## src/rtl/adder_stage_pkg.sv

```systemverilog
// rtl/adder_stage_pkg.sv - shared operand types and saturation limits for the adder operand stage
package adder_stage_pkg;

  typedef logic signed [31:0] operand_t;

  typedef struct packed {
    operand_t a;
    operand_t b;
  } op_pair_t;

  // Clamp values used when saturating overflowed sums.
  localparam operand_t SAT_MAX = 32'sh7FFF_FFFF;
  localparam operand_t SAT_MIN = 32'sh8000_0000;

endpackage

```

## src/rtl/adder_op_fifo.sv

```systemverilog
// rtl/adder_op_fifo.sv - synchronous operand-pair FIFO with explicit occupancy count
module adder_op_fifo
  import adder_stage_pkg::*;
#(
  parameter int DEPTH = 4,
  parameter int PW    = $clog2(DEPTH),
  parameter int CW    = $clog2(DEPTH) + 1
) (
  input  logic           i_clk,
  input  logic           i_rst,
  input  logic           i_push,
  input  op_pair_t       i_data,
  input  logic           i_pop,
  output op_pair_t       o_head,
  output logic [CW-1:0]  o_count
);

  op_pair_t        mem_q [DEPTH];
  logic [PW-1:0]   wr_ptr_q, wr_ptr_d;
  logic [PW-1:0]   rd_ptr_q, rd_ptr_d;
  logic [CW-1:0]   count_q,  count_d;

  // Next pointers wrap naturally at DEPTH (power of two); count tracked on its own.
  always_comb begin
    wr_ptr_d = wr_ptr_q;
    rd_ptr_d = rd_ptr_q;
    count_d  = count_q;
    if (i_push) wr_ptr_d = wr_ptr_q + 1'b1;
    if (i_pop)  rd_ptr_d = rd_ptr_q + 1'b1;
    case ({i_push, i_pop})
      2'b10:   count_d = count_q + 1'b1;
      2'b01:   count_d = count_q - 1'b1;
      default: count_d = count_q;
    endcase
  end

  // Pointer and occupancy registers; reset discards all queued pairs.
  always_ff @(posedge i_clk) begin
    if (i_rst) begin
      wr_ptr_q <= '0;
      rd_ptr_q <= '0;
      count_q  <= '0;
    end else begin
      wr_ptr_q <= wr_ptr_d;
      rd_ptr_q <= rd_ptr_d;
      count_q  <= count_d;
    end
  end

  // Storage write; contents need no reset because count gates visibility.
  always_ff @(posedge i_clk) begin
    if (i_push && !i_rst) begin
      mem_q[wr_ptr_q] <= i_data;
    end
  end

  // Head entry is zero while empty so the adder sees a quiet input.
  always_comb begin
    o_head = '0;
    if (count_q != '0) o_head = mem_q[rd_ptr_q];
  end

  assign o_count = count_q;

endmodule

```

## src/rtl/adder_operand_stage.sv

```systemverilog
// rtl/adder_operand_stage.sv - operand FIFO and registered result slot feeding a combinational adder (option: ADDER_OPERAND_STAGE_SAT_EN)
module adder_operand_stage
  import adder_stage_pkg::*;
#(
  parameter int DEPTH = 4,
  parameter int W     = 32
) (
  input  logic                       i_clk,
  input  logic                       i_rst,
  input  logic                       i_in_valid,
  output logic                       o_in_ready,
  input  logic signed [W-1:0]        i_in_a,
  input  logic signed [W-1:0]        i_in_b,
  output logic signed [W-1:0]        o_op_a,
  output logic signed [W-1:0]        o_op_b,
  input  logic signed [W-1:0]        i_sum,
  output logic                       o_out_valid,
  input  logic                       i_out_ready,
  output logic signed [W-1:0]        o_out_sum,
`ifdef ADDER_OPERAND_STAGE_SAT_EN
  output logic                       o_sat_seen,
`endif
  output logic [$clog2(DEPTH):0]     o_count
);

  localparam int CW = $clog2(DEPTH) + 1;
  localparam logic [CW-1:0] DEPTH_C = CW'(DEPTH);

  op_pair_t            in_pair;
  op_pair_t            head_pair;
  logic [CW-1:0]       count;
  logic                push;
  logic                pop;

  logic                out_valid_q, out_valid_d;
  logic signed [W-1:0] out_sum_q,   out_sum_d;
  logic signed [W-1:0] sum_cap;
`ifdef ADDER_OPERAND_STAGE_SAT_EN
  logic                sat_seen_q,  sat_seen_d;
  logic                ovf;
`endif

  assign in_pair.a = i_in_a;
  assign in_pair.b = i_in_b;

  // Pop whenever a pair is queued and the result slot is free or being emptied.
  always_comb begin
    pop        = (count != '0) && (!out_valid_q || i_out_ready);
    o_in_ready = (count < DEPTH_C) || pop;
    push       = i_in_valid && o_in_ready && !i_rst;
  end

  adder_op_fifo #(
    .DEPTH (DEPTH)
  ) u_fifo (
    .i_clk   (i_clk),
    .i_rst   (i_rst),
    .i_push  (push),
    .i_data  (in_pair),
    .i_pop   (pop),
    .o_head  (head_pair),
    .o_count (count)
  );

  assign o_op_a = head_pair.a;
  assign o_op_b = head_pair.b;

`ifdef ADDER_OPERAND_STAGE_SAT_EN
  // Overflow: operands share a sign the sum does not; clamp toward that sign.
  always_comb begin
    ovf     = (o_op_a[W-1] == o_op_b[W-1]) && (i_sum[W-1] != o_op_a[W-1]);
    sum_cap = i_sum;
    if (ovf) sum_cap = o_op_a[W-1] ? SAT_MIN : SAT_MAX;
  end
`else
  // Plain two's-complement wrap: the adder's sum is taken as-is.
  always_comb begin
    sum_cap = i_sum;
  end
`endif

  // Result slot next state: capture on pop, otherwise clear once consumed.
  always_comb begin
    out_valid_d = out_valid_q;
    out_sum_d   = out_sum_q;
`ifdef ADDER_OPERAND_STAGE_SAT_EN
    sat_seen_d  = sat_seen_q;
`endif
    if (pop) begin
      out_valid_d = 1'b1;
      out_sum_d   = sum_cap;
`ifdef ADDER_OPERAND_STAGE_SAT_EN
      sat_seen_d  = sat_seen_q | ovf;
`endif
    end else if (out_valid_q && i_out_ready) begin
      out_valid_d = 1'b0;
    end
  end

  // Result slot registers; reset drops any pending result.
  always_ff @(posedge i_clk) begin
    if (i_rst) begin
      out_valid_q <= 1'b0;
      out_sum_q   <= '0;
`ifdef ADDER_OPERAND_STAGE_SAT_EN
      sat_seen_q  <= 1'b0;
`endif
    end else begin
      out_valid_q <= out_valid_d;
      out_sum_q   <= out_sum_d;
`ifdef ADDER_OPERAND_STAGE_SAT_EN
      sat_seen_q  <= sat_seen_d;
`endif
    end
  end

  assign o_out_valid = out_valid_q;
  assign o_out_sum   = out_sum_q;
  assign o_count     = count;
`ifdef ADDER_OPERAND_STAGE_SAT_EN
  assign o_sat_seen  = sat_seen_q;
`endif

endmodule
```

## config.mk

```make
export PLATFORM = asap7
export DESIGN_NAME = adder_operand_stage
export DESIGN_NICKNAME = d
export VERILOG_FILES = /design/src/rtl/adder_stage_pkg.sv /design/src/rtl/adder_op_fifo.sv /design/src/rtl/adder_operand_stage.sv
export SDC_FILE = /design/constraint.sdc
export NUM_CORES = 1
export LEC_CHECK = 0
export ABC_AREA = 1
export BUFFER_PORTS_ARGS = -buffer_cell BUFx3_ASAP7_75t_R
export CELL_PAD_IN_SITES_DETAIL_PLACEMENT = 1
export CELL_PAD_IN_SITES_GLOBAL_PLACEMENT = 2
export CORE_MARGIN = 1.5
export CORE_UTILIZATION = 40
export CORNER = TC
export CTS_BUF_LIST = BUFx8_ASAP7_75t_R
export CTS_CLUSTER_DIAMETER = 50
export DETAILED_ROUTE_END_ITERATION = 16
export PLACE_DENSITY_LB_ADDON = 0.3
export SYNTH_ARGS = -nofsm -noshare
export SYNTH_HDL_FRONTEND = slang
export SYNTH_SLANG_ARGS = --single-unit
```

## constraint.sdc

```tcl
# times in ps, capacitances in fF
create_clock -name i_clk -period 343 [get_ports i_clk]
set_input_delay 17.15 -clock i_clk [delete_from_list [all_inputs] [get_ports i_clk]]
set_output_delay 17.15 -clock i_clk [all_outputs]
set_load 0.5 [all_outputs]
```

==> impl_metrics.py, run 1 <==
metrics = {
    "sta": {
        "setup_violations": 5,
        "hold_slack_ps": 7.371,
        "layout_setup_ws_ps": -8.616,
        "period_minus_slack_ps": 351.6,
        "maxSlewHeadroom": 0.4843,
        "grt_setup_unrepaired": "yes",
        "slew_violations": 0,
        "post-route-period-util": 1.025,
        "fmax_mhz": 2844,
        "hold_violations": 0,
        "worstMarginPinSlew_ps": 165.0,
        "skew_ps": 5.252,
    },
    "worst_setup_path": {
        "rrSetupSlack_ps": 22,
        "critical_path.reg2reg.startpoint": "o_out_valid",
        "cpMaxStageDelayCell": "DFFHQNx3",
        "rr_worst_depth": 7,
        "criticalPathCategory": "reg2out",
        "slowest_delay_ps": 76,
        "critPathCaptureType": "primary output",
        "worst_ep_arrival_time_ps": 334,
        "startpoint_type": "flop",
        "worst-path-max-fanout": 34,
        "r2r-end": "u_fifo.mem_q[0][23]",
        "worstPathCellList": "BUFx4f -> BUFx10 -> AO21x1 -> AO21x1 -> AOI21x1 -> BUFx3",
        "cp.required_ps": 326,
        "cpMostUsedCell": "AO21x1",
    },
    "finish": {
        "drive_gt1_frac": 0.4770,
        "finalNetCount": 2031,
        "multiInputGateArea_um2": 89.56,
        "ff_latch_area_um2": 86.97,
        "final_cell_mix": "BUFx2, AO21x1, DFFHQNx1, OA21x2, BUFx3",
        "layout_commonest_cell": "BUFx2",
        "syn2layout_area_growth_pct": 27.41,
        "finalInstanceArea_um2": 244.4,
        "diodes": 0,
        "fillers": 3243,
        "final_util": 0.5174,
    },
    "synthesis": {
        "syn_inst": 1402,
        "avgSynthCellArea_um2": 0.1368,
        "synth_area_um2": 191.8,
        "synth-seq-cells": 298,
        "synth.top_cell.area_share": 0.4530,
        "synthesis.nets": 1502,
        "yosys_warnings": 1,
        "ys_seq_area_frac": 0.4530,
        "synth.distinct_cells": 20,
        "ys_top_cells_by_area": "DFFHQNx1, AO21x1, OA21x2",
        "synth_largest_area_cell": "DFFHQNx1",
    },
    "placement": {
        "gp_congestion": 0.5432,
        "place_hpwl_um": 2648,
        "io_buffers": 200,
        "place_area_um2": 204.9,
    },
    "floorplanning": {
        "start_util": 0.4061,
        "core_um2": 472.4,
        "fp.dieArea_um2": 620.0,
        "die_h_um": 24.90,
        "ios": 201,
        "die_width_um": 24.90,
        "rows": 80,
    },
    "clocking": {
        "cts_tree": "done",
        "cts_buffers": 38,
        "cts_root_buf": "BUFx8",
        "clock_path_buffers": 3,
        "clkSinkCount": 298,
        "htreeDepth": 2,
        "clk_pin_slew_ps": 15,
        "clkLatencyLatePin_ps": 83,
    },
    "hold_path": {
        "hold_path_class": "in2reg",
        "min_path_cells": 5,
        "holdPathEnd": "o_out_sum[18]",
        "hold_start": "i_sum[18]",
    },
    "pwr": {
        "p_per_area_nw_per_um2": 18470,
        "p_leak_nw": 233.8,
        "vdd_drop_max_mv": 6.684,
        "power_mw": 4.514,
    },
    "status": {
        "violations": "negative setup slack",
        "status": "finished with violations",
    },
    "grt": {
        "grt_first_pass_wirelength_um": 7309,
        "grt_max_degree": 81,
        "grt_usage": 0.09000,
        "grt_pass1_vias": 14272,
        "grt_overflow_total": 0,
    },
    "route": {
        "drt_iter0_markers": 210,
        "wl_um": 4893,
        "num_vias": 14539,
        "ant_nets": 0,
        "firstDrtPassIters": 4,
        "via_per_inst": 6.871,
        "wl_per_cell_um": 2.312,
        "drc": 0,
    },
    "job": {
        "cap_violations": 0,
    },
}
synthesized netlist by cell type:
master / count
AND2x2: 3
AND3x1: 2
AO21x1: 320
AOI21x1: 68
BUFx12f: 22
BUFx2: 63
BUFx3: 20
BUFx4f: 1
BUFx6f: 8
DFFHQNx1: 298
INVx1: 43
INVx2: 2
INVx6: 1
NAND2x1: 197
NAND2x2: 6
NAND3x1: 4
NOR2x1: 73
NOR3x1: 4
OA21x2: 264
OAI21x1: 3
kinds of logic (layout without fill, tap and decap cells):
logic type      count (synthesis)  count (layout)  synth area share
compound gates                655             655            0.3295
flops                         298             298            0.4530
simple gates                  289             289            0.1366
buf+inv                       160             714           0.08086
routing by layer:
layer  GRT usage  wire (µm)  up-vias
M7             0          0        -
M6             0          0        0
M5       0.02654        189        0
M4       0.03172        415      159
M3        0.1782       2301      605
M2        0.2040       1986     7984
M1             -          -     5791
critical path: cells and delay by family, from the launching register on:
family | cells | cell delay (ps)
AOI/OAI and AO/OA | 3 | 73
DFF | 1 | 76
buffers and inverters | 3 | 77
how the worst max path moves through the flow:
| stage | start | to | slack, ps | depth (start not counted) |
|---|---|---|---|---|
| finish | flop | o_op_b[12] | -9 | 6 |
| global route | flop | o_op_b[12] | -20 | 6 |
| CTS | flop | o_op_b[30] | 2 | 6 |
| detailed placement | u_fifo.o_count[2] | u_fifo.mem_q[0][35] | 50 | 6 |
| global placement | u_fifo.o_count[2] | u_fifo.mem_q[1][40] | 57 | 6 |
| floorplan | u_fifo.o_count[2] | u_fifo.mem_q[0][10] | 88 | 7 |
power breakdown:
group	leakage, nW	switching [mW]	internal, mW
combinational	155	0.915	1.16
clock	11.5	0.371	0.462
sequential	67.0	0.153	1.46
total	234	1.44	3.08
cell type report:
class | count | area share
well taps | 160 | 0.01909
flip-flops and latches | 298 | 0.3558
clock inverters | 19 | 0.003519
inverters | 46 | 0.009186
repair buffers | 603 | 0.2130
clock buffers | 46 | 0.03293
multi-input cells | 944 | 0.3664
timing repair:
action,4_1_cts,5_1_grt
gates resized for setup,15,29
pin swaps,1,21
setup endpoints to repair,62,57
endpoints found under the hold margin,295,31
gates cloned,0,10
hold buffers,348,12
setup buffers,1,11
through the flow:
stage          setup TNS, ps  worst slack [ps]  instances
2_1_floorplan              0             88.24       1402
3_3_place_gp               0             57.49       1669
3_5_place_dp               0             50.14       1669
4_1_cts                    0             2.129       2083
5_1_grt               -147.4            -19.76       2116
6_report              -24.81            -8.616       2116
sequential cells by signal (all words and copies together) (netlist names), named ones only:
name	cells
o_out_valid	1
u_fifo.rd_ptr_q	2
u_fifo.wr_ptr_q	2
u_fifo.o_count	3
o_out_sum	32
u_fifo.mem_q	256
No activity file was read; power rests on OpenSTA's default activity.
==> inputs of run 2 (changes only) <==
--- a/config.mk
+++ b/config.mk
@@ -15,7 +15,7 @@
 export CTS_BUF_LIST = BUFx8_ASAP7_75t_R
 export CTS_CLUSTER_DIAMETER = 50
 export DETAILED_ROUTE_END_ITERATION = 16
-export PLACE_DENSITY_LB_ADDON = 0.3
+export PLACE_DENSITY = 0.92
 export SYNTH_ARGS = -nofsm -noshare
 export SYNTH_HDL_FRONTEND = slang
 export SYNTH_SLANG_ARGS = --single-unit
==> run 2 against run 1 <==
The flow still finishes with violations (negative setup slack). Register-to-register slack got worse by 34 ps. Worst setup slack got worse by 3.5 ps. Critical path depth increased by 1. Hold slack improved by 1.3 ps. First-iteration DRC count decreased by 26%. Sequential share of layout area fell by 0.051 points. Clock skew is 0.90 ps lower.
==> impl_metrics.py, run 2 (synthesis gave the netlist of run 1 again) <==
metrics = {
    "status": {
        "status": "finished with violations",
        "violations": "negative setup slack",
    },
    "route": {
        "wl_um": 4936,
        "via_per_inst": 6.962,
        "ant_nets": 0,
        "drc": 0,
        "wl_per_cell_um": 2.332,
        "firstDrtPassIters": 4,
        "drt_iter0_markers": 156,
        "num_vias": 14738,
    },
    "clocking": {
        "clkLatencyLatePin_ps": 82,
        "clk_pin_slew_ps": 14,
        "htreeDepth": 2,
        "clkSinkCount": 298,
        "cts_root_buf": "BUFx8",
        "cts_buffers": 39,
        "cts_tree": "done",
        "clock_path_buffers": 3,
    },
    "floorplanning": {
        "die_width_um": 24.90,
        "fp.dieArea_um2": 620.0,
        "ios": 201,
        "rows": 80,
        "core_um2": 472.4,
        "start_util": 0.4061,
        "die_h_um": 24.90,
    },
    "worst_setup_path": {
        "rrSetupSlack_ps": -12,
        "criticalPathCategory": "reg2reg",
        "cp.required_ps": 420,
        "startpoint_type": "flop",
        "critPathCaptureType": "flop",
        "worst-path-max-fanout": 71,
        "worst_ep_arrival_time_ps": 432,
    },
    "finish": {
        "syn2layout_area_growth_pct": 27.59,
        "largest_register_ffs": 256,
        "fin_cells": 2117,
        "layout_commonest_cell": "BUFx2",
        "diodes": 0,
        "fillers": 3241,
        "final_cell_mix": "BUFx2, AO21x1, DFFHQNx1, OA21x2, BUFx3",
        "top_register": "u_fifo.mem_q",
        "drive_gt1_frac": 0.4798,
        "finalNetCount": 2034,
        "multiInputGateArea_um2": 89.62,
        "ff_latch_area_um2": 86.97,
    },
    "grt": {
        "grt_usage": 0.09416,
        "use_m2": 0.2123,
        "grt_max_degree": 72,
        "grt_overflow_total": 0,
        "busiest_layer": "M2",
        "grt_use_m4": 0.03582,
        "use_m3": 0.1905,
        "grt_pass1_vias": 14551,
        "grt_first_pass_wirelength_um": 7657,
    },
    "placement": {
        "io_buffers": 200,
        "place_hpwl_um": 2667,
        "placed_cells": 1677,
        "gp_congestion": 0.5460,
    },
    "sta": {
        "grt_setup_unrepaired": "yes",
        "final.setup.tns_ps": -86.70,
        "maxSlewHeadroom": 0.2859,
        "layout_setup_ws_ps": -12.07,
        "hold_violations": 0,
        "slew_violations": 0,
        "period_minus_slack_ps": 355.1,
        "fmax_mhz": 2816,
        "worstMarginPinSlew_ps": 228.5,
        "skew_ps": 4.356,
        "post-route-period-util": 1.035,
        "setup_violations": 11,
    },
    "pwr": {
        "vdd_drop_max_mv": 6.202,
        "p_per_area_nw_per_um2": 18400,
        "p_leak_nw": 235.3,
    },
    "job": {
        "cap_violations": 0,
    },
    "hold_path": {
        "hold_path_class": "in2reg",
    },
}
-- run 2: cell count changes in the layout (fill, tap and decap cells not counted), moves of 2 or more --
cell,before,now
BUFx4f,2,0
BUFx16f,5,0
INVx4,0,2
BUFx12f,1,9
BUFx3,211,216
BUFx6f,6,8
BUFx10,9,2
BUFx24,4,6
BUFx8,50,48
INVx1,59,55
-- run 2: layout make-up --
type                    instances  share of cell area
flip-flops and latches        298              0.3553
clock inverters                16            0.002978
repair inverters                2           0.0007148
repair buffers                603              0.2121
clock buffers                  48             0.03431
multi-input cells             944              0.3662
inverters                      46            0.009411
well taps                     160             0.01906
-- run 2: final timing paths --
check | from | endpoint | depth (start not counted)
max | u_fifo.o_count[2] | u_fifo.mem_q[3][34] | 7
max reg2reg | u_fifo.o_count[2] | u_fifo.mem_q[3][34] | 7
min | i_sum[3] | o_out_sum[3] | 5
min reg2reg | u_fifo.mem_q[2][55] | u_fifo.mem_q[2][55] | 2
-- run 2: per-stage QoR --
stage,area [µm²],util,hold WS (ps),power [mW],setup WS (ps)
floorplan,191.8,-,25.35,2.927,88.24
global placement,206.3,0.4367,43.14,3.428,53.18
detailed placement,206.3,0.4367,43.28,3.444,42.44
CTS,242.2,0.5127,-22.80,4.460,-0.2858
global route,244.8,0.5181,2.905,4.673,-21.50
finish,244.8,0.5181,8.646,4.504,-12.07
-- run 2: worst max-delay path: stages (launching register included) --
cell and delay [ps]:
DFFHQNx2 73, INVx2 23, NAND2x2 19, AND3x1 45
BUFx24 37, NOR2x1 31, AO21x1 28, BUFx2 21
-- run 2: metal layers --
metal / vias up / wire, µm / share of wire
M1: 5795 / - / -
M6: 0 / 0 / 0
M2: 8094 / 1930 / 0.39
M5: 0 / 151 / 0.031
M3: 697 / 2392 / 0.48
M4: 152 / 463 / 0.094
M7: - / 0 / 0
-- run 2: power breakdown --
part	internal (mW)	total (mW)	switching [mW]
logic	1.13	2.04	0.915
clock network	0.480	0.846	0.366
registers	1.46	1.61	0.156
-- run 2: repair_timing --
action                     in CTS  in global routing
setup endpoints to repair      64                 82
gates cloned                    1                  3
hold buffers                  350                 10
resized for setup              22                 11
setup buffers                   2                 10
hold endpoints to repair      295                 25
pin swaps                       1                 13
